$ cat src/rtl/surfturf_cmd_pkg.sv
// Shared field layout, widths and helpers for the surfturf command word builder.
// RACKBUS_RUNCMD_BITS / RACKBUS_TRIG_BITS normally come from rackbus.vh; defaults apply if absent.
`ifndef RACKBUS_RUNCMD_BITS
`define RACKBUS_RUNCMD_BITS 2
`endif
`ifndef RACKBUS_TRIG_BITS
`define RACKBUS_TRIG_BITS 15
`endif

package surfturf_cmd_pkg;
   localparam int RUNCMD_W  = `RACKBUS_RUNCMD_BITS;
   localparam int TRIG_W    = `RACKBUS_TRIG_BITS;
   localparam int FW_W      = 8;
   localparam int MARK_W    = 2;
   localparam int SEQ_W     = 3;
   localparam int CMD_W     = 32;
   localparam int CNT_W     = 8;

   localparam int TRIG_LSB    = 0;
   localparam int RUNCMD_LSB  = TRIG_LSB + TRIG_W;
   localparam int FW_LSB      = RUNCMD_LSB + RUNCMD_W;
   localparam int FW_PRES_BIT = FW_LSB + FW_W;
   localparam int MARK_LSB    = FW_PRES_BIT + 1;
   localparam int SEQ_LSB     = MARK_LSB + MARK_W;
   localparam int PAR_BIT     = SEQ_LSB + SEQ_W;

   localparam logic [CMD_W-1:0] IDLE_WORD = '0;

   // Field order mirrors the bit offsets above, MSB first.
   typedef struct packed {
      logic                par;
      logic [SEQ_W-1:0]    seq;
      logic [MARK_W-1:0]   mark;
      logic                fw_pres;
      logic [FW_W-1:0]     fw;
      logic [RUNCMD_W-1:0] runcmd;
      logic [TRIG_W-1:0]   trig;
   } cmd_word_t;

   // Bit that makes the full word even parity.
   function automatic logic even_par(input logic [CMD_W-2:0] v);
      return ^v;
   endfunction
endpackage

$ cat src/rtl/surfturf_cmd_frame_timer.sv
// Free-running frame counter; load is high on the last cycle of each frame.
module surfturf_cmd_frame_timer
   import surfturf_cmd_pkg::*;
#(
   parameter int FRAME_LEN = 8
) (
   input  logic clk,
   input  logic rst_n,
   output logic load
);
   localparam logic [CNT_W-1:0] LAST = CNT_W'(FRAME_LEN - 1);

   logic [CNT_W-1:0] cnt;

   always_ff @(posedge clk or negedge rst_n) begin
      if (!rst_n)
         cnt <= '0;
      else if (cnt == LAST)
         cnt <= '0;
      else
         cnt <= cnt + 1'b1;
   end

   assign load = (cnt == LAST);
endmodule

$ cat src/rtl/surfturf_cmd_builder.sv
// Packs fw/runcmd/trig beats into one 32-bit command word per frame.
// Optional CMD_PARITY_EN: bit 31 makes the word even parity (0 when undefined).
module surfturf_cmd_builder
   import surfturf_cmd_pkg::*;
#(
   parameter int FRAME_LEN = 8
) (
   input  logic                sysclk_i,
   input  logic                sysrst_n_i,
   input  logic                disable_rxclk_i,
   input  logic [FW_W-1:0]     fw_tdata,
   input  logic                fw_tvalid,
   output logic                fw_tready,
   input  logic [MARK_W-1:0]   fw_mark_i,
   output logic                fw_marked_o,
   input  logic [RUNCMD_W-1:0] runcmd_tdata,
   input  logic                runcmd_tvalid,
   output logic                runcmd_tready,
   input  logic [TRIG_W-1:0]   trig_tdata,
   input  logic                trig_tvalid,
   output logic                trig_tready,
   output logic [CMD_W-1:0]    cmd_o,
   output logic                cmd_valid_o
);
   logic             load;
   logic             en;
   logic [SEQ_W-1:0] seq;
   cmd_word_t        word;

   surfturf_cmd_frame_timer #(.FRAME_LEN(FRAME_LEN)) u_timer (
      .clk   (sysclk_i),
      .rst_n (sysrst_n_i),
      .load  (load)
   );

   // Counter is cleared in reset, so load (and every tready) is low then too.
   assign en            = load & ~disable_rxclk_i;
   assign fw_tready     = en & fw_tvalid;
   assign runcmd_tready = en & runcmd_tvalid;
   assign trig_tready   = en & trig_tvalid;

   always_comb begin
      word = '0;
      if (trig_tready)   word.trig   = trig_tdata;
      if (runcmd_tready) word.runcmd = runcmd_tdata;
      if (fw_tready) begin
         word.fw      = fw_tdata;
         word.fw_pres = 1'b1;
      end
      word.mark = fw_mark_i;
      word.seq  = seq;
`ifdef CMD_PARITY_EN
      word.par  = even_par(word[CMD_W-2:0]);
`endif
   end

   always_ff @(posedge sysclk_i or negedge sysrst_n_i) begin
      if (!sysrst_n_i) begin
         seq         <= '0;
         cmd_o       <= IDLE_WORD;
         cmd_valid_o <= 1'b0;
         fw_marked_o <= 1'b0;
      end else begin
         cmd_valid_o <= load;
         fw_marked_o <= en & (|fw_mark_i);
         if (load) cmd_o <= en ? CMD_W'(word) : IDLE_WORD;
         // Disabled (idle) frames do not consume a sequence number.
         if (en) seq <= seq + 1'b1;
      end
   end
endmodule
$ cat config.mk
export PLATFORM = ihp-sg13g2
export DESIGN_NAME = surfturf_cmd_builder
export DESIGN_NICKNAME = d
export VERILOG_FILES = /design/src/rtl/surfturf_cmd_pkg.sv /design/src/rtl/surfturf_cmd_frame_timer.sv /design/src/rtl/surfturf_cmd_builder.sv
export SDC_FILE = /design/constraint.sdc
export NUM_CORES = 1
export LEC_CHECK = 0
export BUFFER_PORTS_ARGS = -buffer_cell sg13g2_buf_2
export CORE_MARGIN = 20
export CORE_UTILIZATION = 51
export DETAILED_ROUTE_END_ITERATION = 16
export PLACE_DENSITY_LB_ADDON = 0.08
export SYNTH_ARGS = -nofsm -noshare
export SYNTH_HDL_FRONTEND = slang
export SYNTH_SLANG_ARGS = --single-unit
$ cat constraint.sdc
create_clock -name sysclk_i -period 1.5 [get_ports sysclk_i]
set_clock_uncertainty 0.2 [all_clocks]
set_input_delay 0.075 -clock sysclk_i [delete_from_list [all_inputs] [get_ports sysclk_i]]
set_output_delay 0.075 -clock sysclk_i [all_outputs]
set_load 0.01 [all_outputs]
# Word level (Yosys, flattened, before mapping)
# Index checks and enable logic that the tools add are counted.
# W data, S select, Z words.
# totals
reg_bits	45
input_bits	33
output_inout_bits	37
# classes
addsub	2
eq_ne	1
mux	5
bitwise_logic	6
n_reduce_logical	1
# op_table
cell	count
$mux W31	1
$mux W15	1
$mux W9	1
$add A8 B1 Y8 const B	1
$eq A8 B3 Y1 const B	1
$mux W8	1
$and A1 B1 Y1	5
$add A3 B1 Y3 const B	1
$mux W2	1
$reduce_or A2 Y1	1
$not A1 Y1	1

# Longest topological paths before layout
# Gate-level depths: netlist of the first run.
# logic_depth
depth_word	5
mapped_depth	6
ltp_nobuf	4

# Modules after synthesis
# A second synthesis of the first run with hierarchy kept.
# hier_totals
hier_cells	175
hier_area_um2	3312.9
# by_module_without_submodules
module	n_inst	cells_each	area_each_um2	seq_area_each_um2
surfturf_cmd_builder	1	147	2706.9	1763.6
surfturf_cmd_frame_timer	1	28	606.0	391.9

# Worst setup path before layout of the first run
# No wires, ideal clock.
# synth_timing
kind	register to register
from	register u_timer.cnt[4]
to	register cmd_o[0]
setup_ns	0.123
t_arrival_ns	0.996
required_time_ns	1.177
slack_ns	0.181
stages_incl_launch_ff	6
path_buffers	1
path_cell_list	dfrbpq_1 or4_2 nand3b_1 inv_4 buf_8 mux2_2
# synth_between
elab_chain_len	5
# synth_rtl
element	line	source
start, declared	surfturf_cmd_frame_timer.sv:13	logic [CNT_W-1:0] cnt;
start signal, assigned	surfturf_cmd_frame_timer.sv:21	cnt <= cnt + 1'b1;
$eq A8 B3 Y1 *	surfturf_cmd_frame_timer.sv:24	assign load = (cnt == LAST);
$and A1 B1 Y1	surfturf_cmd_builder.sv:37	assign en = load & ~disable_rxclk_i;
$and A1 B1 Y1	surfturf_cmd_builder.sv:40	assign trig_tready = en & trig_tvalid;
$mux W15	surfturf_cmd_builder.sv:44	if (trig_tready) word.trig = trig_tdata;
$mux W31	surfturf_cmd_builder.sv:66	if (load) cmd_o <= en ? CMD_W'(word) : IDLE_WORD;
end signal, assigned	surfturf_cmd_builder.sv:66	
end, declared	surfturf_cmd_builder.sv:22	output logic [CMD_W-1:0] cmd_o,
# Mark *: on every way between the ends. The rest lies on a longest branch, timed or not.
# A chain may end at the register's enable or synchronous reset.

# Worst setup path after layout of the first run
# layout_timing
from	register u_timer.cnt[5]
to	output trig_tready
# layout_between
elab_chain_len	3
# layout_rtl
element	line	source
$eq A8 B3 Y1	surfturf_cmd_frame_timer.sv:24	
$and A1 B1 Y1	surfturf_cmd_builder.sv:37	
$and A1 B1 Y1	surfturf_cmd_builder.sv:40	
end, declared	surfturf_cmd_builder.sv:21	output logic trig_tready,
# Every way passes these cells.

==> summary.md, run 1 <==
| Metric | Value |
|---|---|
| Post-DRT Antenna Nets | 0 |
| Setup CP Type | reg2out |
| Fillcell total | 261 |
| WL/cell | 26.27 um |
| Metal2 Wirelength | 4221 um |
| Final Power | 2.435 mW |
| Hpwl dp | 5398 um |
| Fmax achieved | 673.5 MHz |
| Slowest stage cell, crit path | or4_2 |
| Tmin final | 1485 ps |
| Clock sinks | 44 |
| Status | completed |
| Max cap viols | 0 |
| CTS Buffer Depth | 2 |
| Register area share after synthesis | 61.05% |
| Pins over their fanout limit | 0 |
| CP Launch Type | flop |
| Buf+Inv Stages, Crit Path | 3 |
| IO buf count | 68 |
| Top-area cell type share of the netlist area | 61.05% |
| Worst hold stages | 4 |
| Wire length on Metal4 | 143 um |
| Unrepaired setup endpoints after global routing | true |
| Largest family of logic cells by synthesized area | multiplexers |
| CTS clk-pin slew, worst paths | 50 ps |
| GR Overflow Total | 0 |
| H-tree levels | 3 |
| Vias/cell | 5.301 |
| # DRC | 0 |
| Final WL | 7329 um |
| Die Height | 123.2 um |
| Vias | 1479 |
| Design Area, Final | 4933 um^2 |
| Post-synthesis compound-gate area fraction | 0.6166% |
| Initial core utilization | 53.56% |
| Die width | 123.2 um |
| TritonCTS clock tree | done |
| Final hold vios | 0 |
| CP Depth | 6 |
| Yosys warns | 1 |
| Well tap count | 0 |
| I/O pins | 70 |
| Die Area | 15180 um^2 |
| Post-Synthesis Cells | 149 |
| Data arrival, critical path | 1210 ps |
| GP Congestion | 0.5555 |
| Worst-Margin Slew | 277.3 ps |
| Vias in the first global route | 1637 |
| Worst-skew pair later-pin latency | 220 ps |
| Max incr delay on CP | 260 ps |
| Worst Hold Class | in2reg |
| Total inserted antenna cells | 0 |
| Worst VDD drop | 4.457 mV |
| Pre-antenna DRT Iters | 4 |
| Worst Path Max Fanout | 8 |
| Rows | 21 |
| Ordered list of cells on the worst path | or4_2, nand3b_1, inv_4, buf_8, and2_1, buf_2 |
| Layout overhead on the synthesized area | 39.72% |
| P_leak | 149.5 nW |
| Unique masters post-synth | 24 |
| First-pass GRT wire length | 11430 um |
| Core Region | 6592 um^2 |
| DRT iter0 DRCs | 48 |
| Final nets | 310 |
| Largest net degree at the start of global routing | 9 |
| FF-to-FF path depth | 6 |
| Pins Over Slew Limit | 0 |
| Required @ worst endpoint | 1220 ps |
| Setup TNS | 0 ps |
| Mux share of post-synthesis cell area | 16.65% |
| Area leader, netlist | dfrbpq_1 |
| Clock root buffer | buf_4 |
| Tot GR Track Use | 6.824% |
| Pwr dens | 493.6 nW/um^2 |
| XOR/XNOR share of the synthesized area | 3.700% |
| Simple-gate area share of the yosys netlist | 14.23% |
| Final period util | 98.98% |
| Syn nets | 182 |
| Slew HR | 88.94% |
| Delay-heaviest family, CP | simple AND/OR/NAND/NOR gates |
| Yosys reg bits | 44 |
| Dominant cells by area after synthesis | dfrbpq_1 (61%), mux2_2 (14%), and2_1 (7.5%), mux2_1 (3.1%), nor2b_1 (2.1%) |
| Layout cell share with drive strength beyond 1 | 39.43% |
| WL Metal3 | 2964 um |
| Syn Area/Cell | 23.70 um^2 |
| Placed inst area | 4180 um^2 |
| Critical path capture point type | output port |
| Final setup violation count | 0 |
| Initial antenna violation count | 0 |
| TritonCTS buffer count | 9 |
| Mapped cell area | 3531 um^2 |
[cell usage in the layout (no fill, tap or decap), types with 3 or more instances in the layout]
cell type | Yosys | final
nand3_1 | 3 | 3
mux2_1 | 6 | 6
mux2_2 | 24 | 24
and2_1 | 29 | 29
buf_2 | 2 | 70
nor2b_1 | 8 | 7
xor2_1 | 4 | 4
xnor2_1 | 5 | 5
buf_1 | 2 | 20
buf_4 | 0 | 10
nor4_1 | 3 | 3
dfrbpq_1 | 44 | 43
dlygate4sd3_1 | 0 | 31
inv_1 | 2 | 6
[worst reg2reg max path, stage by stage, from the launching register on]
cell and delay [ps]:
dfrbpq_2 190, or4_2 260, nand3b_1 200, inv_4 80, buf_1 90, buf_2 140
mux2_2 200
[worst paths after layout]
path	startpoint	to	slack, ps
max	u_timer.cnt[5]	trig_tready	20
min in group asynchronous	sysrst_n_i	cmd_o[28]	260
min	runcmd_tvalid	cmd_o[16]	30
max reg2reg	u_timer.cnt[5]	cmd_o[26]	30
max in group asynchronous	sysrst_n_i	cmd_o[15]	380
min reg2reg	seq[2]	seq[2]	80
[power breakdown]
part	switching, mW	internal (mW)	total [mW]
combinational	0.0801	0.153	0.233
sequential	0.0327	1.68	1.71
clock	0.259	0.229	0.487
total	0.372	2.06	2.44
[state kept, by name (all words and copies together), names as in the netlist]
signal       flops
seq              3
u_timer.cnt      8
cmd_valid_o      1
cmd_o           31
fw_marked_o      1
[synthesized netlist by cell type (all sizes together)]
library cell  number
tielo              1
and2              29
xor2               4
nor4               3
and3               1
nor2b              8
or4                1
nand2b             1
buf                7
xnor2              5
mux2              30
nand4              2
nand3              3
o21ai              1
nand2              2
nand3b             2
a21o               1
dfrbpq            44
inv                3
nor2               1
[cells by family (layout without fill, tap and decap cells)]
logic type,after synthesis,after routing
AO/OA/AOI/OAI,2,2
XOR/XNOR,9,9
buffers and inverters,10,140
flip-flops,44,44
multiplexers,30,30
other,1,1
AND/OR/NAND/NOR,53,53
[area by class of cell]
type	instances	area [um^2]	area share, %
Multi-Input combinational cell	94	1246	25.27
Sequential cell	44	2157	43.73
Timing Repair Buffer	124	1348	27.33
Clock buffer	9	130.6	2.648
Inverter	3	21.77	0.4413
Clock inverter	4	21.77	0.4413
Tie cell	1	7.258	0.1471
[repair_timing]
item / in CTS / in global routing
endpoints found under the setup margin: 3 / 15
pin swaps: 1 / 1
hold buffers: 31 / 0
hold endpoints to repair: 34 / 0
setup buffers: 4 / 4
resized for setup: 6 / 1
[stage by stage]
stage,utilization [%],setup slack [ps],cells,hold WS [ps]
after floorplan,-,180.5,149,-27.99
after global placement,63.42,87.20,227,66.80
after detailed placement,63.42,28.01,227,66.58
after CTS,74.35,15.93,275,27.86
after global routing,74.84,-50.12,279,29.02
final,74.84,15.28,279,29.78
[layer usage]
layer / global-route usage [%] / part of all wire, % / vias up
Metal5: 0 / 0 / -
Metal4: 0.1845 / 2.0 / 0
Metal3: 9.839 / 40 / 18
Metal2: 18.39 / 58 / 671
Metal1: - / - / 790
Power figures use the tool's default switching activity.
==> run 2, diff against run 1 <==
Settings changed: CORE_UTILIZATION 51 to 55.
Clock period 1.5 ns to 1.9 ns, I/O delays scaled along.
==> summary.md, run 2 (synthesized netlist as in run 1, its figures left out) <==
| Metric | Value |
|---|---|
| Hpwl dp | 5424 um (was 5398 um) |
| Switching share of power | 15.38% (was 15.26%) |
| Worst VDD drop | 3.906 mV (was 4.457 mV) |
| Max cap viols | 0 (unchanged) |
| Unrepaired setup endpoints after global routing | false (was true) |
| Rows | 20 (was 21) |
| Initial antenna violation count | 0 (unchanged) |
| Vias | 1452 (was 1479) |
| Clock sinks | 44 (unchanged) |
| # DRC | 0 (unchanged) |
| DRT iter0 DRCs | 49 (was 48) |
| H-tree levels | 3 (unchanged) |
| WL/cell | 27.90 um (was 26.27 um) |
| Critical path capture point type | output port (unchanged) |
| Worst Path Max Fanout | 8 (unchanged) |
| Combinational power share | 9.5% (was 9.6%) |
| Well tap count | 0 (unchanged) |
| Int Pwr | 1.626 mW (was 2.063 mW) |
| Post-DRT Antenna Nets | 0 (unchanged) |
| Initial core utilization | 58.61% (was 53.56%) |
| Vias/cell | 5.438 (was 5.301) |
| Net Sw Power | 0.2955 mW (was 0.3716 mW) |
| Pwr dens | 402.1 nW/um^2 (was 493.6 nW/um^2) |
| IO buf count | 68 (unchanged) |
| Worst Hold Class | in2reg (unchanged) |
| Final Power | 1.922 mW (was 2.435 mW) |
| Slew HR | 88.18% (was 88.94%) |
| Final WL | 7449 um (was 7329 um) |
| Most common cell after layout, fill and taps aside | buf_2 (unchanged) |
| Most frequent cells in the layout | buf_2 (68), dfrbpq_1 (44), and2_1 (29), dlygate4sd3_1 (29), mux2_2 (24) (was buf_2 (70), dfrbpq_1 (43), dlygate4sd3_1 (31)) |
| Pins Over Slew Limit | 0 (unchanged) |
| Layout overhead on the synthesized area | 35.35% (was 39.72%) |
| GP Congestion | 0.5064 (was 0.5555) |
| TritonCTS buffer count | 9 (unchanged) |
| CP Launch Type | flop (unchanged) |
| Largest net degree at the start of global routing | 9 (unchanged) |
| Die Area | 14430 um^2 (was 15180 um^2) |
| Total inserted antenna cells | 0 (unchanged) |
| Pins over their fanout limit | 0 (unchanged) |
| Pre-antenna DRT Iters | 4 (unchanged) |
| Post-CTS resize count | 0 (was 6) |
| Clock root buffer | buf_4 (unchanged) |
| Hold Buf Count CTS | 29 (was 31) |
| Tmin final | 1733 ps |
| Worst-Margin Slew | 296.5 ps (was 277.3 ps) |
| Flop pwr share | 70.5% (was 70.4%) |
| Worst-skew pair later-pin latency | 230 ps (was 220 ps) |
| Core Region | 6024 um^2 (was 6592 um^2) |
| Status | completed (unchanged) |
| Fmax achieved | 576.9 MHz |
| Final period util | 91.23% |
| Clock group share of total power | 20.0% (about the same) |
| Required @ worst endpoint | 1600 ps (was 1220 ps) |
| Final setup violation count | 0 (unchanged) |
| CTS clk-pin slew, worst paths | 50 ps (about the same) |
| GR Overflow Total | 0 (unchanged) |
| Top flop regs | cmd_o x31, u_timer.cnt x8, seq x3 (unchanged) |
| I/O pins | 70 (unchanged) |
| CTS Buffer Depth | 2 (unchanged) |
| Metal2 Wirelength | 4345 um (was 4221 um) |
| Wire length on Metal4 | 132 um (was 143 um) |
| Max reg flops | 31 (unchanged) |
| Layout cell share with drive strength beyond 1 | 38.58% (was 39.43%) |
| Setup CP Type | reg2out (unchanged) |
| TritonCTS clock tree | done (unchanged) |
| Vias in the first global route | 1553 (was 1637) |
| P_leak | 122.7 nW (was 149.5 nW) |
| Final hold vios | 0 (unchanged) |
| Top reg by flops | cmd_o (unchanged) |
| Die Height | 120.1 um (was 123.2 um) |
| WL Metal3 | 2972 um (was 2964 um) |
| Setup TNS | 0 ps (unchanged) |
| Post-CTS setup buffers | 0 (was 4) |
| First-pass GRT wire length | 11310 um (was 11430 um) |
| Tot GR Track Use | 7.498% (was 6.824%) |
| Data arrival, critical path | 1440 ps (was 1210 ps) |
| Die width | 120.1 um (was 123.2 um) |
| Final nets | 298 (was 310) |
==> run 2: changes by cell type in the layout (fill, tap and decap cells not counted) <==
cell           before  now
buf_1              20   15
buf_2              70   68
buf_8               2    0
dlygate4sd3_1      31   29
buf_4              10    9
dfrbpq_1           43   44
dfrbpq_2            1    0
nor2b_1             7    8
nor2b_2             1    0
==> run 2: worst paths after layout <==
check / from / endpoint / slack, ps / cells past startpoint
min: disable_rxclk_i / cmd_o[5] / 20 / 4
max in group asynchronous: sysrst_n_i / cmd_o[8] / 740 / 4
min reg2reg: seq[2] / seq[2] / 80 / 1
max: u_timer.cnt[4] / trig_tready / 170 / 6
max reg2reg: u_timer.cnt[4] / cmd_o[24] / 340 / 5
min in group asynchronous: sysrst_n_i / cmd_o[19] / 240 / 2
==> run 2: per-stage QoR <==
step | utilization [%] | cells | setup slack, ps | cell area [um^2] | hold slack [ps]
2_1_floorplan | - | 149 | 580.5 | 3531 | -7.992
4_1_cts | 79.34 | 267 | 165.2 | 4779 | 19.33
5_1_grt | 79.34 | 267 | 58.00 | 4779 | 22.07
3_3_place_gp | 68.95 | 225 | 401.8 | 4153 | 67.21
6_report | 79.34 | 267 | 166.6 | 4779 | 21.22
3_5_place_dp | 68.95 | 225 | 353.5 | 4153 | 70.98
==> run 2: per-layer routing <==
metal	part of all wire [%]	global-route usage, %
Metal4	1.8	0
Metal5	0	0
Metal3	40	9.856
Metal2	58	21.68
==> run 2: layout make-up <==
class,instances,area (um^2)
sequential,44,2156
fill,219,1245
multi-input combinational,94,1243
timing repair buffer,112,1199
clock buffer,9,130.6
clock inverter,4,21.77
inverter,3,21.77
tie,1,7.258
==> run 2: worst max-delay path: stages (launching register included) <==
cell,delay [ps]
dfrbpq_1,220
or4_2,300
nand3b_1,190
inv_4,90
buf_1,190
and2_1,140
buf_2,90
==> run 2: power groups by stage <==
stage	Combinational, mW	Sequential [mW]	Clock, mW
CTS	0.182	1.35	0.392
finish	0.182	1.36	0.385
global placement	0.140	1.37	0
global route	0.196	1.36	0.428
detailed placement	0.145	1.37	0
floorplan	0.0622	1.37	0
==> run 3, diff against run 2 <==
Clock period 1.9 ns to 2.24 ns, I/O delays scaled along.
==> summary.md, run 3 (synthesized netlist as in run 1, its figures left out) <==
| Metric | Value |
|---|---|
| Status | completed (unchanged) |
| P_leak | 122.4 nW (was 122.7 nW) |
| Top cell by count, worst path | buf_2 |
| CP endpoint | trig_tready (unchanged) |
| Worst Path Max Fanout | 8 (unchanged) |
| Rows | 20 (unchanged) |
| Worst hold path startpoint | trig_tvalid (was disable_rxclk_i) |
| Hpwl dp | 5231 um (was 5424 um) |
| Core Region | 6024 um^2 (unchanged) |
| Clock root buffer | buf_4 (unchanged) |
| FF-to-FF path depth | 6 (was 5) |
| TritonCTS buffer count | 9 (unchanged) |
| Final period util | 84.55% |
| Layout cell share with drive strength beyond 1 | 38.95% (was 38.58%) |
| Fmax achieved | 528.0 MHz |
| GP Congestion | 0.5069 (was 0.5064) |
| Final nets | 298 (unchanged) |
| First-pass GRT wire length | 10720 um (was 11310 um) |
| Clock sinks | 44 (unchanged) |
| I/O pins | 70 (unchanged) |
| CTS clk-pin slew, worst paths | 50 ps (about the same) |
| Hold Buf Count CTS | 29 (unchanged) |
| WL/cell | 26.06 um (was 27.90 um) |
| Final core occ | 79.37% (was 79.34%) |
| IO buf count | 68 (unchanged) |
| Pins over their fanout limit | 0 (unchanged) |
| Place WS | 574.2 ps (was 353.5 ps) |
| Die Area | 14430 um^2 (unchanged) |
| Well tap count | 0 (unchanged) |
| WL Metal3 | 2878 um (was 2972 um) |
| Post-CTS resize count | 0 (unchanged) |
| Wire length on Metal4 | 53 um (was 132 um) |
| H-tree levels | 3 (unchanged) |
| CP Launch Type | flop (unchanged) |
| Final hold vios | 0 (unchanged) |
| Worst R2R Setup Slack | 570 ps (was 340 ps) |
| Initial antenna violation count | 0 (unchanged) |
| Slowest stage cell, crit path | or4_2 (unchanged) |
| Largest net degree at the start of global routing | 9 (unchanged) |
| Layout overhead on the synthesized area | 35.41% (was 35.35%) |
| Worst Hold Class | in2reg (unchanged) |
| RR Startpoint | u_timer.cnt[4] (unchanged) |
| Ordered list of cells on the worst path | or4_2, nand3b_1, inv_4, buf_2, buf_1, and2_1, buf_2 (was or4_2, nand3b_1, inv_4, buf_1, and2_1, buf_2) |
| # DRC | 0 (unchanged) |
| Top reg by flops | cmd_o (unchanged) |
| Die width | 120.1 um (unchanged) |
| Final Power | 1.623 mW (was 1.922 mW) |
| Slew HR | 91.22% (was 88.18%) |
| Post-CTS setup buffers | 0 (unchanged) |
| Tmin final | 1894 ps |
| Vias/cell | 5.199 (was 5.438) |
| DRT iter0 DRCs | 48 (was 49) |
| Total inserted antenna cells | 0 (unchanged) |
| Max reg flops | 31 (unchanged) |
| Worst-Margin Slew | 220.0 ps (was 296.5 ps) |
| Worst-skew pair later-pin latency | 230 ps (about the same) |
| Vias | 1388 (was 1452) |
| Data arrival, critical path | 1580 ps (was 1440 ps) |
| Die Height | 120.1 um (unchanged) |
| Start point of the critical path | u_timer.cnt[4] (unchanged) |
| Final WL | 6959 um (was 7449 um) |
| Setup CP Type | reg2out (unchanged) |
| Post-DRT Antenna Nets | 0 (unchanged) |
| Setup TNS | 0 ps (unchanged) |
| Tot GR Track Use | 7.051% (was 7.498%) |
| Most common cell after layout, fill and taps aside | buf_2 (unchanged) |
| TritonCTS clock tree | done (unchanged) |
| Unrepaired setup endpoints after global routing | false (unchanged) |
| Initial core utilization | 58.61% (unchanged) |
| Pre-antenna DRT Iters | 4 (unchanged) |
| Required @ worst endpoint | 1930 ps (was 1600 ps) |
| Critical path capture point type | output port (unchanged) |
| Top flop regs | cmd_o x31, u_timer.cnt x8, seq x3 (unchanged) |
| Max incr delay on CP | 290 ps (was 300 ps) |
| CTS Buffer Depth | 2 (unchanged) |
| Metal2 Wirelength | 4027 um (was 4345 um) |
| Final setup margin | 346.0 ps (was 166.6 ps) |
| Pwr dens | 339.5 nW/um^2 (was 402.1 nW/um^2) |
| Max cap viols | 0 (unchanged) |
| Pins Over Slew Limit | 0 (unchanged) |
| Most frequent cells in the layout | buf_2 (69), dfrbpq_1 (44), and2_1 (29), dlygate4sd3_1 (29), mux2_2 (24) (was buf_2 (68), dfrbpq_1 (44), and2_1 (29), dlygate4sd3_1 (29), mux2_2 (24)) |
| Final setup violation count | 0 (unchanged) |
| Worst R2R End | cmd_o[10] (was cmd_o[24]) |
| Worst VDD drop | 2.644 mV (was 3.906 mV) |
| GR Overflow Total | 0 (unchanged) |
| Vias in the first global route | 1530 (was 1553) |
-- run 3: changes by cell type in the layout (fill, tap and decap cells not counted) --
cell,previous run,this run
buf_1,15,14
buf_2,68,69
-- run 3: area by class of cell --
class | instances | area, um^2
tie | 1 | 7.258
sequential | 44 | 2156
multi-input combinational | 94 | 1243
clock buffer | 9 | 130.6
clock inverter | 4 | 21.77
fill | 219 | 1243
timing repair buffer | 112 | 1201
inverter | 3 | 21.77
-- run 3: how the worst min path moves through the flow --
stage	slack, ps	cells past startpoint	to
after CTS	50	4	cmd_o[1]
after global routing	40	4	cmd_o[1]
final	60	4	cmd_o[1]
after global placement	70	1	seq[2]
after detailed placement	70	1	seq[2]
after floorplan	9	0	cmd_o[0]
-- run 3: stage by stage --
| step | instance area, um^2 | instances | hold WS, ps |
|---|---|---|---|
| 6_report | 4781 | 267 | 56.77 |
| 5_1_grt | 4781 | 267 | 41.30 |
| 4_1_cts | 4781 | 267 | 46.08 |
| 3_5_place_dp | 4155 | 225 | 74.29 |
| 3_3_place_gp | 4155 | 225 | 69.51 |
| 2_1_floorplan | 3531 | 149 | 9.008 |
-- run 3: metal layers --
layer / track usage [%] / share of wire, % / vias up
Metal5: 0 / 0 / -
Metal1: - / - / 768
Metal4: 0 / 0.76 / 0
Metal3: 9.856 / 41 / 8
Metal2: 19.61 / 58 / 612
-- run 3: worst max-delay path: cells and delay by family, from the launching register on --
family        cells  cell delay (ps)
buf+inv           4              510
flops             1              220
simple gates      3              630
-- run 3: power by group --
part | internal, mW | total, mW | switching (mW)
registers | 1.13 | 1.15 | 0.0220
logic | 0.100 | 0.151 | 0.0515
clock network | 0.153 | 0.323 | 0.171
total | 1.38 | 1.62 | 0.244
